**src/rtl/pcpu_run_ctrl.sv**
```systemverilog
// Host-side run controller for the PCPU core: host command decode, memory
// preload/readback, CPU run sequencing, cycle counting and completion report.
module pcpu_run_ctrl #(
  parameter logic [4:0]  HALT_OP    = 5'b00001,
  parameter logic [15:0] MAX_CYCLES = 16'hFFFF
) (
  input  logic        clock,
  input  logic        reset,
  input  logic        h_valid,
  output logic        h_ready,
  input  logic [1:0]  h_cmd,
  input  logic [7:0]  h_addr,
  input  logic [15:0] h_wdata,
  output logic        rsp_valid,
  output logic [15:0] rsp_data,
  output logic [1:0]  rsp_status,
  output logic        cpu_reset,
  output logic        cpu_enable,
  output logic        cpu_start,
  input  logic [15:0] cpu_wb_ir,
  input  logic [7:0]  cpu_i_addr,
  input  logic [7:0]  cpu_d_addr,
  input  logic        cpu_d_we,
  input  logic [15:0] cpu_d_dataout,
  output logic [7:0]  im_addr,
  output logic        im_we,
  output logic [15:0] im_wdata,
  output logic [7:0]  dm_addr,
  output logic        dm_we,
  output logic [15:0] dm_wdata,
  input  logic [15:0] dm_rdata
);

  typedef enum logic [2:0] {
    S_IDLE  = 3'd0,
    S_WRITE = 3'd1,
    S_READ  = 3'd2,
    S_RST   = 3'd3,
    S_START = 3'd4,
    S_RUN   = 3'd5,
    S_DONE  = 3'd6
  } state_t;

  localparam logic [1:0] ST_OK      = 2'd0;
  localparam logic [1:0] ST_HALT    = 2'd1;
  localparam logic [1:0] ST_TIMEOUT = 2'd2;

  state_t      state_r, state_s;
  logic        h_ready_r, h_ready_s;
  logic        rsp_valid_r, rsp_valid_s;
  logic [15:0] rsp_data_r, rsp_data_s;
  logic [1:0]  rsp_status_r, rsp_status_s;
  logic        cpu_reset_r, cpu_reset_s;
  logic        cpu_enable_r, cpu_enable_s;
  logic        cpu_start_r, cpu_start_s;
  logic        im_we_r, im_we_s;
  logic        dm_we_r, dm_we_s;
  logic [7:0]  cmd_addr_r, cmd_addr_s;
  logic [15:0] cmd_wdata_r, cmd_wdata_s;
  logic [15:0] cnt_r, cnt_s;
  logic        run_mux_r, run_mux_s;
  logic        halt_s;

  assign halt_s = (cpu_wb_ir[15:11] == HALT_OP);

  // Next-state and next-output decode; every output register is loaded from here.
  always_comb begin
    state_s      = state_r;
    rsp_valid_s  = 1'b0;
    rsp_data_s   = rsp_data_r;
    rsp_status_s = rsp_status_r;
    cpu_reset_s  = 1'b0;
    cpu_start_s  = 1'b0;
    im_we_s      = 1'b0;
    dm_we_s      = 1'b0;
    cmd_addr_s   = cmd_addr_r;
    cmd_wdata_s  = cmd_wdata_r;
    cnt_s        = cnt_r;
    case (state_r)
      S_IDLE: begin
        if (h_valid) begin
          cmd_addr_s  = h_addr;
          cmd_wdata_s = h_wdata;
          case (h_cmd)
            2'd0, 2'd1: begin
              // Write strobe and its OK response share the single WRITE cycle.
              state_s      = S_WRITE;
              im_we_s      = (h_cmd == 2'd0);
              dm_we_s      = (h_cmd == 2'd1);
              rsp_valid_s  = 1'b1;
              rsp_data_s   = 16'd0;
              rsp_status_s = ST_OK;
            end
            2'd2: begin
              state_s = S_READ;
            end
            2'd3: begin
              state_s     = S_RST;
              cpu_reset_s = 1'b1;
              cnt_s       = 16'd0;
            end
            default: begin
              state_s = S_IDLE;
            end
          endcase
        end else begin
          state_s = S_IDLE;
        end
      end
      S_WRITE: begin
        state_s = S_IDLE;
      end
      S_READ: begin
        state_s      = S_DONE;
        rsp_valid_s  = 1'b1;
        rsp_data_s   = dm_rdata;
        rsp_status_s = ST_OK;
      end
      S_RST: begin
        state_s     = S_START;
        cpu_start_s = 1'b1;
        cnt_s       = 16'd1;
      end
      S_START, S_RUN: begin
        // The counter already includes the current enabled cycle; HALT wins over timeout.
        if (halt_s) begin
          state_s      = S_DONE;
          rsp_valid_s  = 1'b1;
          rsp_data_s   = cnt_r;
          rsp_status_s = ST_HALT;
        end else if (cnt_r == MAX_CYCLES) begin
          state_s      = S_DONE;
          rsp_valid_s  = 1'b1;
          rsp_data_s   = cnt_r;
          rsp_status_s = ST_TIMEOUT;
        end else begin
          state_s = S_RUN;
          cnt_s   = (cnt_r == 16'hFFFF) ? cnt_r : (cnt_r + 16'd1);
        end
      end
      S_DONE: begin
        state_s = S_IDLE;
      end
      default: begin
        state_s = S_IDLE;
      end
    endcase
    h_ready_s    = (state_s == S_IDLE);
    cpu_enable_s = (state_s == S_START) || (state_s == S_RUN);
    run_mux_s    = cpu_enable_s;
  end

  // State and registered-output update with asynchronous reset.
  always_ff @(posedge clock or posedge reset) begin
    if (reset) begin
      state_r      <= S_IDLE;
      h_ready_r    <= 1'b1;
      rsp_valid_r  <= 1'b0;
      rsp_data_r   <= 16'd0;
      rsp_status_r <= 2'd0;
      cpu_reset_r  <= 1'b0;
      cpu_enable_r <= 1'b0;
      cpu_start_r  <= 1'b0;
      im_we_r      <= 1'b0;
      dm_we_r      <= 1'b0;
      cmd_addr_r   <= 8'd0;
      cmd_wdata_r  <= 16'd0;
      cnt_r        <= 16'd0;
      run_mux_r    <= 1'b0;
    end else begin
      state_r      <= state_s;
      h_ready_r    <= h_ready_s;
      rsp_valid_r  <= rsp_valid_s;
      rsp_data_r   <= rsp_data_s;
      rsp_status_r <= rsp_status_s;
      cpu_reset_r  <= cpu_reset_s;
      cpu_enable_r <= cpu_enable_s;
      cpu_start_r  <= cpu_start_s;
      im_we_r      <= im_we_s;
      dm_we_r      <= dm_we_s;
      cmd_addr_r   <= cmd_addr_s;
      cmd_wdata_r  <= cmd_wdata_s;
      cnt_r        <= cnt_s;
      run_mux_r    <= run_mux_s;
    end
  end

  assign h_ready    = h_ready_r;
  assign rsp_valid  = rsp_valid_r;
  assign rsp_data   = rsp_data_r;
  assign rsp_status = rsp_status_r;
  assign cpu_reset  = cpu_reset_r;
  assign cpu_enable = cpu_enable_r;
  assign cpu_start  = cpu_start_r;

  // While the core runs it owns the memory ports; otherwise the command register does.
  assign im_addr  = run_mux_r ? cpu_i_addr    : cmd_addr_r;
  assign im_we    = im_we_r;
  assign im_wdata = cmd_wdata_r;
  assign dm_addr  = run_mux_r ? cpu_d_addr    : cmd_addr_r;
  assign dm_we    = run_mux_r ? cpu_d_we      : dm_we_r;
  assign dm_wdata = run_mux_r ? cpu_d_dataout : cmd_wdata_r;

endmodule
```
**config.mk**
```make
export PLATFORM = ihp-sg13g2
export DESIGN_NAME = pcpu_run_ctrl
export DESIGN_NICKNAME = d
export VERILOG_FILES = /design/src/rtl/pcpu_run_ctrl.sv
export SDC_FILE = /design/constraint.sdc
export NUM_CORES = 1
export LEC_CHECK = 0
export BUFFER_PORTS_ARGS = -buffer_cell sg13g2_buf_2
export CAP_MARGIN = 15
export CELL_PAD_IN_SITES_DETAIL_PLACEMENT = 1
export CELL_PAD_IN_SITES_GLOBAL_PLACEMENT = 2
export CORE_MARGIN = 20
export CORE_UTILIZATION = 28
export DETAILED_ROUTE_END_ITERATION = 12
export PLACE_DENSITY_LB_ADDON = 0.1
export SKIP_LAST_GASP = 1
export SLEW_MARGIN = 25
export SYNTH_ARGS = -nofsm -noshare
export SYNTH_HDL_FRONTEND = slang
export SYNTH_SLANG_ARGS = --single-unit
```
**constraint.sdc**
```tcl
create_clock -name clock -period 1.68 [get_ports clock]
set_input_delay 0.252 -clock clock [delete_from_list [all_inputs] [get_ports clock]]
set_output_delay 0.252 -clock clock [all_outputs]
set_load 0.05 [all_outputs]
```
Word level (Yosys, flattened, before mapping)
Index checks and enable logic that the tools add are counted.
{"block": "classes", "n_addsub": 1, "eq_ne": 17, "n_mux": 39, "n_reduce_logical": 11}
{"op": "$mux W16", "n": 9}
{"op": "$pmux W16 S3", "n": 2}
{"op": "$add A16 B1 Y16 const B", "n": 1}
{"op": "$eq A16 B16 Y1 const B", "n": 1}
{"op": "$mux W8", "n": 2}
{"op": "$mux W1", "n": 15}
{"op": "$eq A3 B3 Y1 const B", "n": 4}
{"op": "$mux W2", "n": 6}
{"op": "$pmux W3 S4", "n": 1}
{"op": "$pmux W3 S3", "n": 1}
{"op": "$eq A3 B2 Y1 const B", "n": 2}
{"op": "$logic_not A3 Y1", "n": 2}
{"op": "$ne A2 B2 Y1 const B", "n": 3}
{"op": "$pmux W2 S3", "n": 1}
{"op": "$reduce_bool A3 Y1", "n": 2}
{"op": "$eq A5 B1 Y1 const B", "n": 1}
{"op": "$reduce_and A5 Y1", "n": 1}
{"op": "$eq A2 B2 Y1 const B", "n": 2}
{"op": "$ne A2 B1 Y1 const B", "n": 2}
{"op": "$reduce_and A4 Y1", "n": 1}
{"op": "$reduce_or A2 Y1", "n": 2}
{"op": "$mux W3", "n": 1}
{"op": "$ne A3 B3 Y1 const B", "n": 1}
{"op": "$pmux W1 S3", "n": 1}
{"op": "other kinds (4)", "n": 4}
{"block": "totals", "regBits": 68, "in_bits": 94, "out_inout_bits": 73, "word_cells": 81}

Depth between registers and ports, before layout
Gate-level depths: netlist of run 1.
{"block": "depth", "ltp_word": 7, "depth_mapped": 10}

Worst setup path after synthesis of run 1
OpenSTA, ideal clock, no wires.
{"block": "synth_timing", "path_type": "flip-flop to flip-flop", "start": "register cnt_r[0]", "end": "register rsp_data_r[0] (netlist: rsp_data[0])", "setup_ps": 128, "arrival_time_ps": 1150, "slack_ps": 402, "path_stages_with_launch": 11, "period_less_slack_ps": 1278, "path_cell_list": "dfrbpq_1 buf_8 nand4_1 buf_4 nor4_2 o21ai_1 buf_4 and2_1 buf_4 buf_8 o21ai_1"}
{"block": "synth_between", "elab_chain_len": 3, "word_cells_on_any_way": 6}
{"item": "start: declaration", "line": "60", "text": "logic [15:0] cnt_r, cnt_s;"}
{"item": "start signal: assignment", "line": "183", "text": "cnt_r <= cnt_s;"}
{"item": "$eq A16 B16 Y1 or $mux W16 (tied branches)", "line": "131", "text": "end else if (cnt_r == MAX_CYCLES) begin"}
{"item": "$ne A3 B3 Y1 (no line) or $mux W16 (tied branches)"}
{"item": "$reduce_and A4 Y1 (no line) or $pmux W16 S3 (tied branches)"}
{"item": "end signal: assignment", "line": "174", "text": "rsp_data_r <= rsp_data_s;"}
{"item": "end: declaration", "line": "51", "text": "logic [15:0] rsp_data_r, rsp_data_s;"}
Parallel ways exist; a longest one is shown, timed or not. The select of a mux whose other input is x is not followed.
A chain may end at the register's enable or synchronous reset.

Worst setup path in the final report of run 1
{"block": "layout_timing", "start": "register cnt_r[10]", "end": "register cnt_r[14]"}
{"block": "layout_between", "elab_chain_len": 4, "word_cells_on_any_way": 7}
{"item": "$add A16 B1 Y16", "line": "138", "text": "cnt_s = (cnt_r == 16'hFFFF) ? cnt_r : (cnt_r + 16'd1);"}
{"item": "$mux W16", "line": "131"}
{"item": "$mux W16", "line": "126", "text": "if (halt_s) begin"}
{"item": "$pmux W16 S3", "line": "79", "text": "case (state_r)"}
Parallel ways exist; a longest one is shown, timed or not. The select of a mux whose other input is x is not followed.

==> out/results.tsv, run 1 <==
stage	metric	value	unit
final_layout	num_antenna_cells	0	
placed_design	dp_slack	153.4	ps
routing	firstDrtPassIters	4	
pwr	powerDensity	1014	nW/µm²
grt	grt_pass1_wl	26430	µm
floorplan	io_pins	167	
placed_design	gp_congestion	0.5777	
setup_path	cp-end-kind	register	
clock_tree	cts.clk_slew.worst_paths	30	ps
grt	antenna_found_initial	0	
routing	viasPerCell	5.679	
placed_design	portBuffers	155	
final_layout	layout_common_cells	buf_2 (163), dfrbpq_1 (68), buf_1 (47)	
sta	fmax	656.9	MHz
setup_path	cp_cell_sequence	nand4_1 > nor4_2 > a221oi_1 > buf_2 > o21ai_1 > a21o_1	
floorplan	die_h	189.6	µm
sta	rsz0062_at_grt	no	
outcome	violations	max-fanout violations	
final_layout	area_delta_synth_final	38.84	%
setup_path	path_class	reg2reg	
yosys	synth_top_area_share	0.5315	
final_layout	n_fill_cell	1495	
setup_path	critPathArrivalTime	1700	ps
floorplan	num_tap_cells	0	
sta	hold_viol	0	
final_layout	post-route-util	0.4059	
pwr	total_power	8.827	mW
grt	grt_pass1_vias	3537	
routing	wl	17680	µm
sta	drv_fanout	1	
yosys	avgSynthCellArea	18.83	µm²
final_layout	drive_gt1_frac	0.3358	
clock_tree	cts_setup_buffers	0	
clock_tree	ctsResizeCount	0	
grt	grt_max_degree	17	
sta	max-slew-margin-rel	0.8610	
routing	drtAntennaViolNets	0	
yosys	synth_top_cell_by_area	dfrbpq_1	
routing	drc	0	
yosys	synth_area_leaders	dfrbpq_1 (53%), mux2_1 (12%), a21o_1 (5.3%), o21ai_1 (3.8%), a22oi_1 (3.3%)	
clock_tree	clk_path_buf_depth	2	
yosys	yosysSeqAreaShare	0.5315	
sta	period_share	0.9062	
clock_tree	cts_tree	done	
placed_design	dpl.hpwl	14680	µm
yosys	syn_area	6269	µm²
setup_path	crit_buf_inv	1	
setup_path	crit_slowest_cell	nor4_2	
clock_tree	cts-buffers-inserted	17	
setup_path	r2r_slack	160	ps
floorplan	start_util	0.2924	
setup_path	crit_required	1850	ps
final_layout	fin_cells	551	
run	cap_viol_max_count	0	
grt	track_usage	0.06601	
min_path	hold_class	in2reg	
setup_path	crit_path_start_kind	register	
sta	hold_ws	113.8	ps
clock_tree	clock_latency	290	ps
min_path	min_from	h_cmd[0]	
sta	setup_violations	0	
floorplan	rows	38	
pwr	p_leak	807.3	nW
sta	fin_crit	1522	ps
pwr	ir_drop	17140	µV
yosys	yosys_warnings	1	
final_layout	nets	635	
sta	finClkSkew	4.570	ps
setup_path	crit_fanout	7	
sta	fin_setup_tns	0	ps
floorplan	core	21440	µm²
yosys	ys_types	28	
routing	via_count	3129	
sta	final_max_slew_viol_count	0	
routing	avgRoutedWirePerCell	32.09	µm
sta	setup_slack	157.7	ps
outcome	status	complete, but fails checks	
placed_design	placed_area	7889	µm²
final_layout	layout.cells.most_common	buf_2	
setup_path	r2r-start	cnt_r[10]$_DFFE_PP0P_	
floorplan	die-area	35960	µm²
setup_path	timing.critical_path.from	cnt_r[10]$_DFFE_PP0P_	
setup_path	crit_family	simple AND/OR/NAND/NOR gates	
floorplan	chipWidth	189.6	µm
placed_design	dpl.cell_count	522	
routing	drtIter0Drc	134	
yosys	syn_inst	333	
final_layout	design_area	8704	µm²
clock_tree	ctsHtreeMaxLevel	4	
clock_tree	cts_root_buf	buf_8	
grt	grt_overflow	0	
sta	tightest_slew	348.6	ps
yosys	ys_ff_latch	68	
clock_tree	clock_sinks	68	
clock_tree	hold_buffers	0	
yosys	syn-num-nets	427	
setup_path	max_stage_delay	330	ps
[per-layer routing]
layer / GRT usage / vias to the layer above / part of all wire / wire length [µm]
Metal4: 0 / 2 / 0.0019 / 33
Metal5: 0 / - / 0.00011 / 2
Metal2: 0.1596 / 1437 / 0.53 / 9434
Metal1: - / 1679 / - / -
Metal3: 0.1099 / 11 / 0.46 / 8213
[worst register-to-register path, stage by stage, from the launching register on]
cell	delay [ps]
dfrbpq_1	220
nand4_1	230
nor4_2	330
a221oi_1	260
buf_2	180
o21ai_1	60
a21o_1	130
[cells in the mapped netlist (all sizes together)]
cell / instances
a22oi: 19
nand2b: 5
xor2: 1
or2: 2
inv: 15
or3: 2
nor2: 11
dfrbpq: 68
a21oi: 14
a21o: 26
and4: 3
and2: 3
nor4: 5
buf: 24
and3: 2
nand3: 21
mux2: 42
a221oi: 1
nor2b: 15
nand3b: 1
nand4: 5
o21ai: 26
nor3: 10
nand2: 12
[flip-flops by register name (all words and copies together), names as in the netlist, 2 cells and up]
name        count
rsp_data       16
rsp_status      2
cnt_r          16
state_r         3
cmd_addr_r      8
im_wdata       16
[layout make-up]
type,count,area [µm²],area share
Sequential cell,68,3331,0.3827
Multi-Input combinational cell,226,2604,0.2991
Timing Repair Buffer,213,1872,0.2151
Clock buffer,17,749.3,0.08610
Inverter,15,81.65,0.009381
Clock inverter,12,65.32,0.007505
[where the power goes]
part,internal (mW),switching (mW)
clock network,1.44,0.586
registers,2.96,0.231
logic,1.24,2.36
total,5.65,3.17
[cell families after synthesis]
family | Yosys count | synth area share
AO/OA/AOI/OAI | 86 | 0.1458
flip-flops | 68 | 0.5315
XOR/XNOR | 1 | 0.002316
buffers and inverters | 39 | 0.05326
AND/OR/NAND/NOR | 97 | 0.1456
multiplexers | 42 | 0.1216
[path summary, 6_finish.rpt]
| kind | endpoint | depth (start not counted) |
|---|---|---|
| setup / recovery | cnt_r[14]$_DFFE_PP0P_ | 6 |
| hold reg to reg | rsp_data[11]$_DFFE_PP0P_ | 2 |
| min in group asynchronous | im_wdata[11]$_DFFE_PP0P_ | 2 |
| setup reg to reg | cnt_r[14]$_DFFE_PP0P_ | 6 |
| max in group asynchronous | cnt_r[4]$_DFFE_PP0P_ | 4 |
| hold / removal | im_we$_DFF_PP0_ | 2 |
(Power assumes the default switching activity.)
==> run 2, diff against run 1 <==
CORE_ASPECT_RATIO = 1.4   (was unset)
==> out/results.tsv, run 2 (synthesized netlist as in run 1, its figures left out) <==
stage	metric	value	unit	change
outcome	status	complete, but fails checks		
outcome	violations	max-fanout violations		
floorplan	chipWidth	166.5	µm	-12%
sta	fmax	686.1	MHz	+4.4%
floorplan	num_tap_cells	0		unchanged
routing	viasPerCell	5.945		+4.7%
clock_tree	ctsResizeCount	0		unchanged
routing	wl	17970	µm	+1.6%
setup_path	crit_fanout	8		+1
routing	firstDrtPassIters	4		unchanged
final_layout	multiInputGateArea	2604	µm²	unchanged
placed_design	dpl.hpwl	14900	µm	+1.4%
sta	setup_violations	0		unchanged
min_path	min_to	im_we$_DFF_PP0_		
sta	max-slew-margin-rel	0.8974		+0.03639
sta	fin_crit	1458	ps	-64.81 ps
clock_tree	clock_sinks	68		unchanged
final_layout	layout.cells.most_common	buf_2		
pwr	ir_drop	19010	µV	+11%
setup_path	path_class	reg2reg		
setup_path	critPathArrivalTime	1630	ps	-70 ps
floorplan	start_util	0.2856		-0.006766
grt	grt_overflow	0		unchanged
routing	drtIter0Drc	138		+3.0%
sta	fin_setup_tns	0	ps	unchanged
final_layout	nets	626		-1.4%
grt	grt_pass1_vias	3438		-2.8%
setup_path	cp-end-kind	register		
run	cap_viol_max_count	0		unchanged
final_layout	drive_gt1_frac	0.3358		about the same
sta	finClkSkew	5.189	ps	+0.6191 ps
grt	antenna_found_initial	0		unchanged
placed_design	portBuffers	155		unchanged
floorplan	die_h	217.0	µm	+14%
setup_path	r2r-start	cnt_r[10]$_DFFE_PP0P_		
sta	drv_fanout	1		unchanged
clock_tree	ctsHtreeMaxLevel	4		unchanged
floorplan	core	21950	µm²	+2.4%
floorplan	rows	46		+21%
min_path	whs_path_depth	2		unchanged
final_layout	area_delta_synth_final	37.54	%	
sta	final_max_slew_viol_count	0		unchanged
routing	avgRoutedWirePerCell	33.15	µm	+3.3%
clock_tree	cts_tree	done		
setup_path	r2r_slack	220	ps	+60 ps
floorplan	die-area	36130	µm²	+0.48%
clock_tree	cts.clk_slew.worst_paths	30	ps	about the same
setup_path	worstRegToRegCells	6		unchanged
clock_tree	cts_setup_buffers	0		unchanged
routing	drtAntennaViolNets	0		unchanged
min_path	min_from	h_cmd[0]		
grt	track_usage	0.06798		+0.001971
final_layout	num_antenna_cells	0		unchanged
min_path	hold_class	in2reg		
grt	grt_max_degree	17		unchanged
routing	via_count	3222		+3.0%
pwr	powerDensity	1025	nW/µm²	+1.0%
pwr	total_power	8.833	mW	about the same
placed_design	gp_congestion	0.6424		+11%
clock_tree	hold_buffers	0		unchanged
sta	rsz0062_at_grt	no		
pwr	p_leak	843.8	nW	+4.5%
sta	hold_viol	0		unchanged
floorplan	io_pins	167		unchanged
clock_tree	clock_latency	290	ps	about the same
grt	grt_pass1_wl	26730	µm	+1.1%
final_layout	layout_common_cells	buf_2 (162), dfrbpq_1 (68), mux2_1 (42)		
clock_tree	cts_root_buf	buf_8		
clock_tree	cts-buffers-inserted	17		unchanged
sta	period_share	0.8676		-0.03858
final_layout	register_area	3331	µm²	unchanged
routing	drc	0		unchanged
setup_path	regToRegEndpoint	cnt_r[14]$_DFFE_PP0P_		
setup_path	crit_required	1860	ps	about the same
final_layout	n_fill_cell	1551		+3.7%
sta	tightest_slew	257.4	ps	-91.23 ps
setup_path	crit_path_start_kind	register		
clock_tree	clk_path_buf_depth	2		unchanged
run 2: worst max-delay path by stage:
| stage | slack, ps | cells past startpoint | from | endpoint |
|---|---|---|---|---|
| floorplan | 30 | 1 | reset | cmd_addr_r[0]$_DFFE_PP0P_ |
| global placement | 160 | 7 | h_valid | cnt_r[9]$_DFFE_PP0P_ |
| detailed placement | 150 | 7 | h_valid | cnt_r[9]$_DFFE_PP0P_ |
| CTS | 200 | 5 | run_mux_r$_DFF_PP0_ | im_addr[0] |
| global route | 90 | 5 | run_mux_r$_DFF_PP0_ | im_addr[0] |
| finish | 220 | 6 | cnt_r[10]$_DFFE_PP0P_ | cnt_r[14]$_DFFE_PP0P_ |
run 2: per-layer routing:
layer | GRT usage | routed length [µm] | vias to the layer above
Metal1 | - | - | 1670
Metal2 | 0.1686 | 9568 | 1542
Metal3 | 0.1098 | 8366 | 10
Metal4 | 0 | 34 | 0
Metal5 | 0 | 0 | -
run 2: final cells by class:
cell class	count	area share
Clock buffer	17	0.08691
Sequential cell	68	0.3864
Timing Repair Buffer	204	0.2077
Inverter	15	0.009470
Multi-Input combinational cell	226	0.3020
Clock inverter	12	0.007576
run 2: report_power, final:
| group | internal, mW | switching, mW |
|---|---|---|
| registers | 2.96 | 0.246 |
| logic | 1.23 | 2.35 |
| clock network | 1.44 | 0.596 |
| total | 5.64 | 3.20 |
run 2: metrics by stage:
stage	setup slack [ps]	util	hold WS [ps]	cell area, µm²	cells
4_1_cts	198.1	0.3928	88.35	8622	542
6_report	222.5	0.3928	106.9	8622	542
3_5_place_dp	150.0	0.3557	282.7	7807	513
5_1_grt	90.47	0.3928	66.49	8622	542
2_1_floorplan	32.47	-	296.8	6269	333
3_3_place_gp	161.7	0.3557	279.9	7807	513
run 2: critical path: stages (launching register included):
cell	delay (ps)
dfrbpq_1	230
nand4_1	270
nor4_2	260
a221oi_1	180
buf_1	200
o21ai_1	80
a21o_1	120
==> run 3, diff against run 2 <==
clock period = 1.21 ns   (was 1.68 ns; I/O delays follow)
==> out/results.tsv, run 3 (synthesized netlist as in run 1, its figures left out) <==
stage	metric	value	unit	change
grt	antenna_found_initial	0		unchanged
sta	rsz0062_at_grt	yes		
final_layout	num_antenna_cells	0		unchanged
floorplan	core	21950	µm²	unchanged
setup_path	crit_fanout	8		unchanged
pwr	powerDensity	1394	nW/µm²	+36%
placed_design	dpl.cell_count	552		+7.6%
sta	drv_fanout	1		unchanged
grt	metal3_usage	0.1102		+0.0004751
routing	drtIter0Drc	110		-20%
routing	avgRoutedWirePerCell	31.82	µm	-4.0%
final_layout	nets	670		+7.0%
min_path	hold_class	in2reg		
routing	viasPerCell	5.711		-3.9%
grt	track_usage	0.07049		+0.002517
placed_design	dpl.hpwl	15290	µm	+2.7%
sta	fmax	796.9	MHz	+16%
final_layout	n_fill_cell	1520		-2.0%
clock_tree	cts-buffers-inserted	17		unchanged
grt	busiest_layer	Metal2		
placed_design	gp_congestion	0.6288		-2.1%
grt	grt_pass1_vias	3706		+7.8%
final_layout	layout.cells.most_common	buf_2		
routing	drtAntennaViolNets	0		unchanged
setup_path	r2r-start	cnt_r[0]$_DFFE_PP0P_		
setup_path	path_class	reg2reg		
final_layout	area_delta_synth_final	52.85	%	
floorplan	die-area	36130	µm²	unchanged
grt	grt_overflow	0		unchanged
placed_design	dp_slack	-144.9	ps	-294.9 ps
sta	tightest_slew	237.2	ps	-20.16 ps
clock_tree	clock_latency	290	ps	about the same
routing	via_count	3364		+4.4%
pwr	p_leak	796.1	nW	-5.7%
outcome	status	complete, but fails checks		
routing	metal2_length	10140	µm	+6.0%
routing	wl	18740	µm	+4.3%
clock_tree	cts_tree	done		
clock_tree	clk_path_buf_depth	2		unchanged
clock_tree	ctsHtreeMaxLevel	4		unchanged
grt	use_metal4	0.004845		+0.004845
floorplan	die_h	217.0	µm	unchanged
setup_path	timing.critical_path.from	cnt_r[0]$_DFFE_PP0P_		
grt	grt_pass1_wl	27760	µm	+3.9%
min_path	min_from	h_wdata[11]		
grt	metal2_usage	0.1747		+0.006088
routing	wl_metal3	8291	µm	-0.90%
placed_design	portBuffers	155		unchanged
sta	period_share	1.037		+0.1695
sta	setup_slack	-44.89	ps	-267.4 ps
final_layout	layout_common_cells	buf_2 (154), dfrbpq_1 (65), buf_1 (57)		
outcome	violations	max-fanout violations, negative setup slack		
routing	wl_metal4	309	µm	+810%
floorplan	io_pins	167		unchanged
final_layout	drive_gt1_frac	0.3990		+0.06319
clock_tree	cts.clk_slew.worst_paths	30	ps	about the same
setup_path	cp-end-kind	register		
floorplan	start_util	0.2856		unchanged
clock_tree	cts_root_buf	buf_8		
routing	drc	0		unchanged
sta	max-slew-margin-rel	0.9054		+0.008040
pwr	total_power	13.36	mW	+51%
floorplan	num_tap_cells	0		unchanged
floorplan	rows	46		unchanged
sta	final_max_slew_viol_count	0		unchanged
sta	setup_violations	13		+13
final_layout	fin_cells	589		+8.7%
run	cap_viol_max_count	0		unchanged
setup_path	crit_required	1390	ps	-470 ps
setup_path	critPathArrivalTime	1430	ps	-200 ps
grt	grt_max_degree	17		unchanged
routing	firstDrtPassIters	4		unchanged
setup_path	crit_path_start_kind	register		
clock_tree	clock_sinks	68		unchanged
sta	hold_viol	0		unchanged
pwr	ir_drop	21730	µV	+14%
sta	finClkSkew	4.584	ps	-0.6057 ps
floorplan	chipWidth	166.5	µm	unchanged
sta	fin_crit	1255	ps	-202.6 ps
[run 3: cell count changes in the layout (fill, tap and decap cells not counted), sizes merged]
cell,change
buf,+47
[run 3: layer usage]
| metal | part of all wire | vias to the layer above |
|---|---|---|
| Metal2 | 0.54 | 1571 |
| Metal4 | 0.016 | 0 |
| Metal1 | - | 1762 |
| Metal3 | 0.44 | 31 |
| Metal5 | 0 | - |
[run 3: worst paths after layout]
kind                       depth (start not counted)                       end  slack [ps]
min in group asynchronous                          2   im_wdata[4]$_DFFE_PP0P_         170
min                                                2  im_wdata[11]$_DFFE_PP0P_          80
max                                                6     cnt_r[10]$_DFFE_PP0P_         -40
max reg2reg                                        6     cnt_r[10]$_DFFE_PP0P_         -40
max in group asynchronous                          4   rsp_data[5]$_DFFE_PP0P_         730
min reg2reg                                        2   rsp_data[7]$_DFFE_PP0P_         290
[run 3: stage by stage]
stage                     utilization  area (µm²)  setup TNS (ps)  hold slack (ps)
final                          0.4365        9582          -129.2            76.18
after global routing           0.4365        9582           -3299            44.24
after CTS                      0.4216        9253          -957.6            46.04
after detailed placement       0.3763        8261           -2917            279.6
after global placement         0.3763        8261           -1662            279.7
after floorplan                     -        6330          -224.8            239.4
[run 3: where the power goes]
part           internal [mW]  switching [mW]  total, mW
clock network           2.03           0.851       2.89
registers               4.12           0.301       4.42
logic                   2.54            3.51       6.05
[run 3: layout make-up]
| type | count | area (µm²) | share of cell area |
|---|---|---|---|
| clock buffer | 20 | 771.1 | 0.08048 |
| clock inverter | 12 | 65.32 | 0.006817 |
| inverter | 15 | 83.46 | 0.008710 |
| multi-input combinational | 226 | 2680 | 0.2797 |
| sequential | 68 | 3337 | 0.3482 |
| timing repair buffer | 248 | 2645 | 0.2761 |
[run 3: critical path: stages, from the launching register on]
cell and delay [ps]:
dfrbpq_2 190, buf_1 220, and4_1 240, nand3_1 160
o21ai_1 140, a21oi_1 90, a21o_1 110
[run 3: timing repair]
item / 4_1_cts / 5_1_grt
setup endpoints to repair: 65 / 70
pin swaps: 6 / 5
hold buffers: 0 / 0
gates resized for setup: 22 / 47
setup buffers: 4 / 1
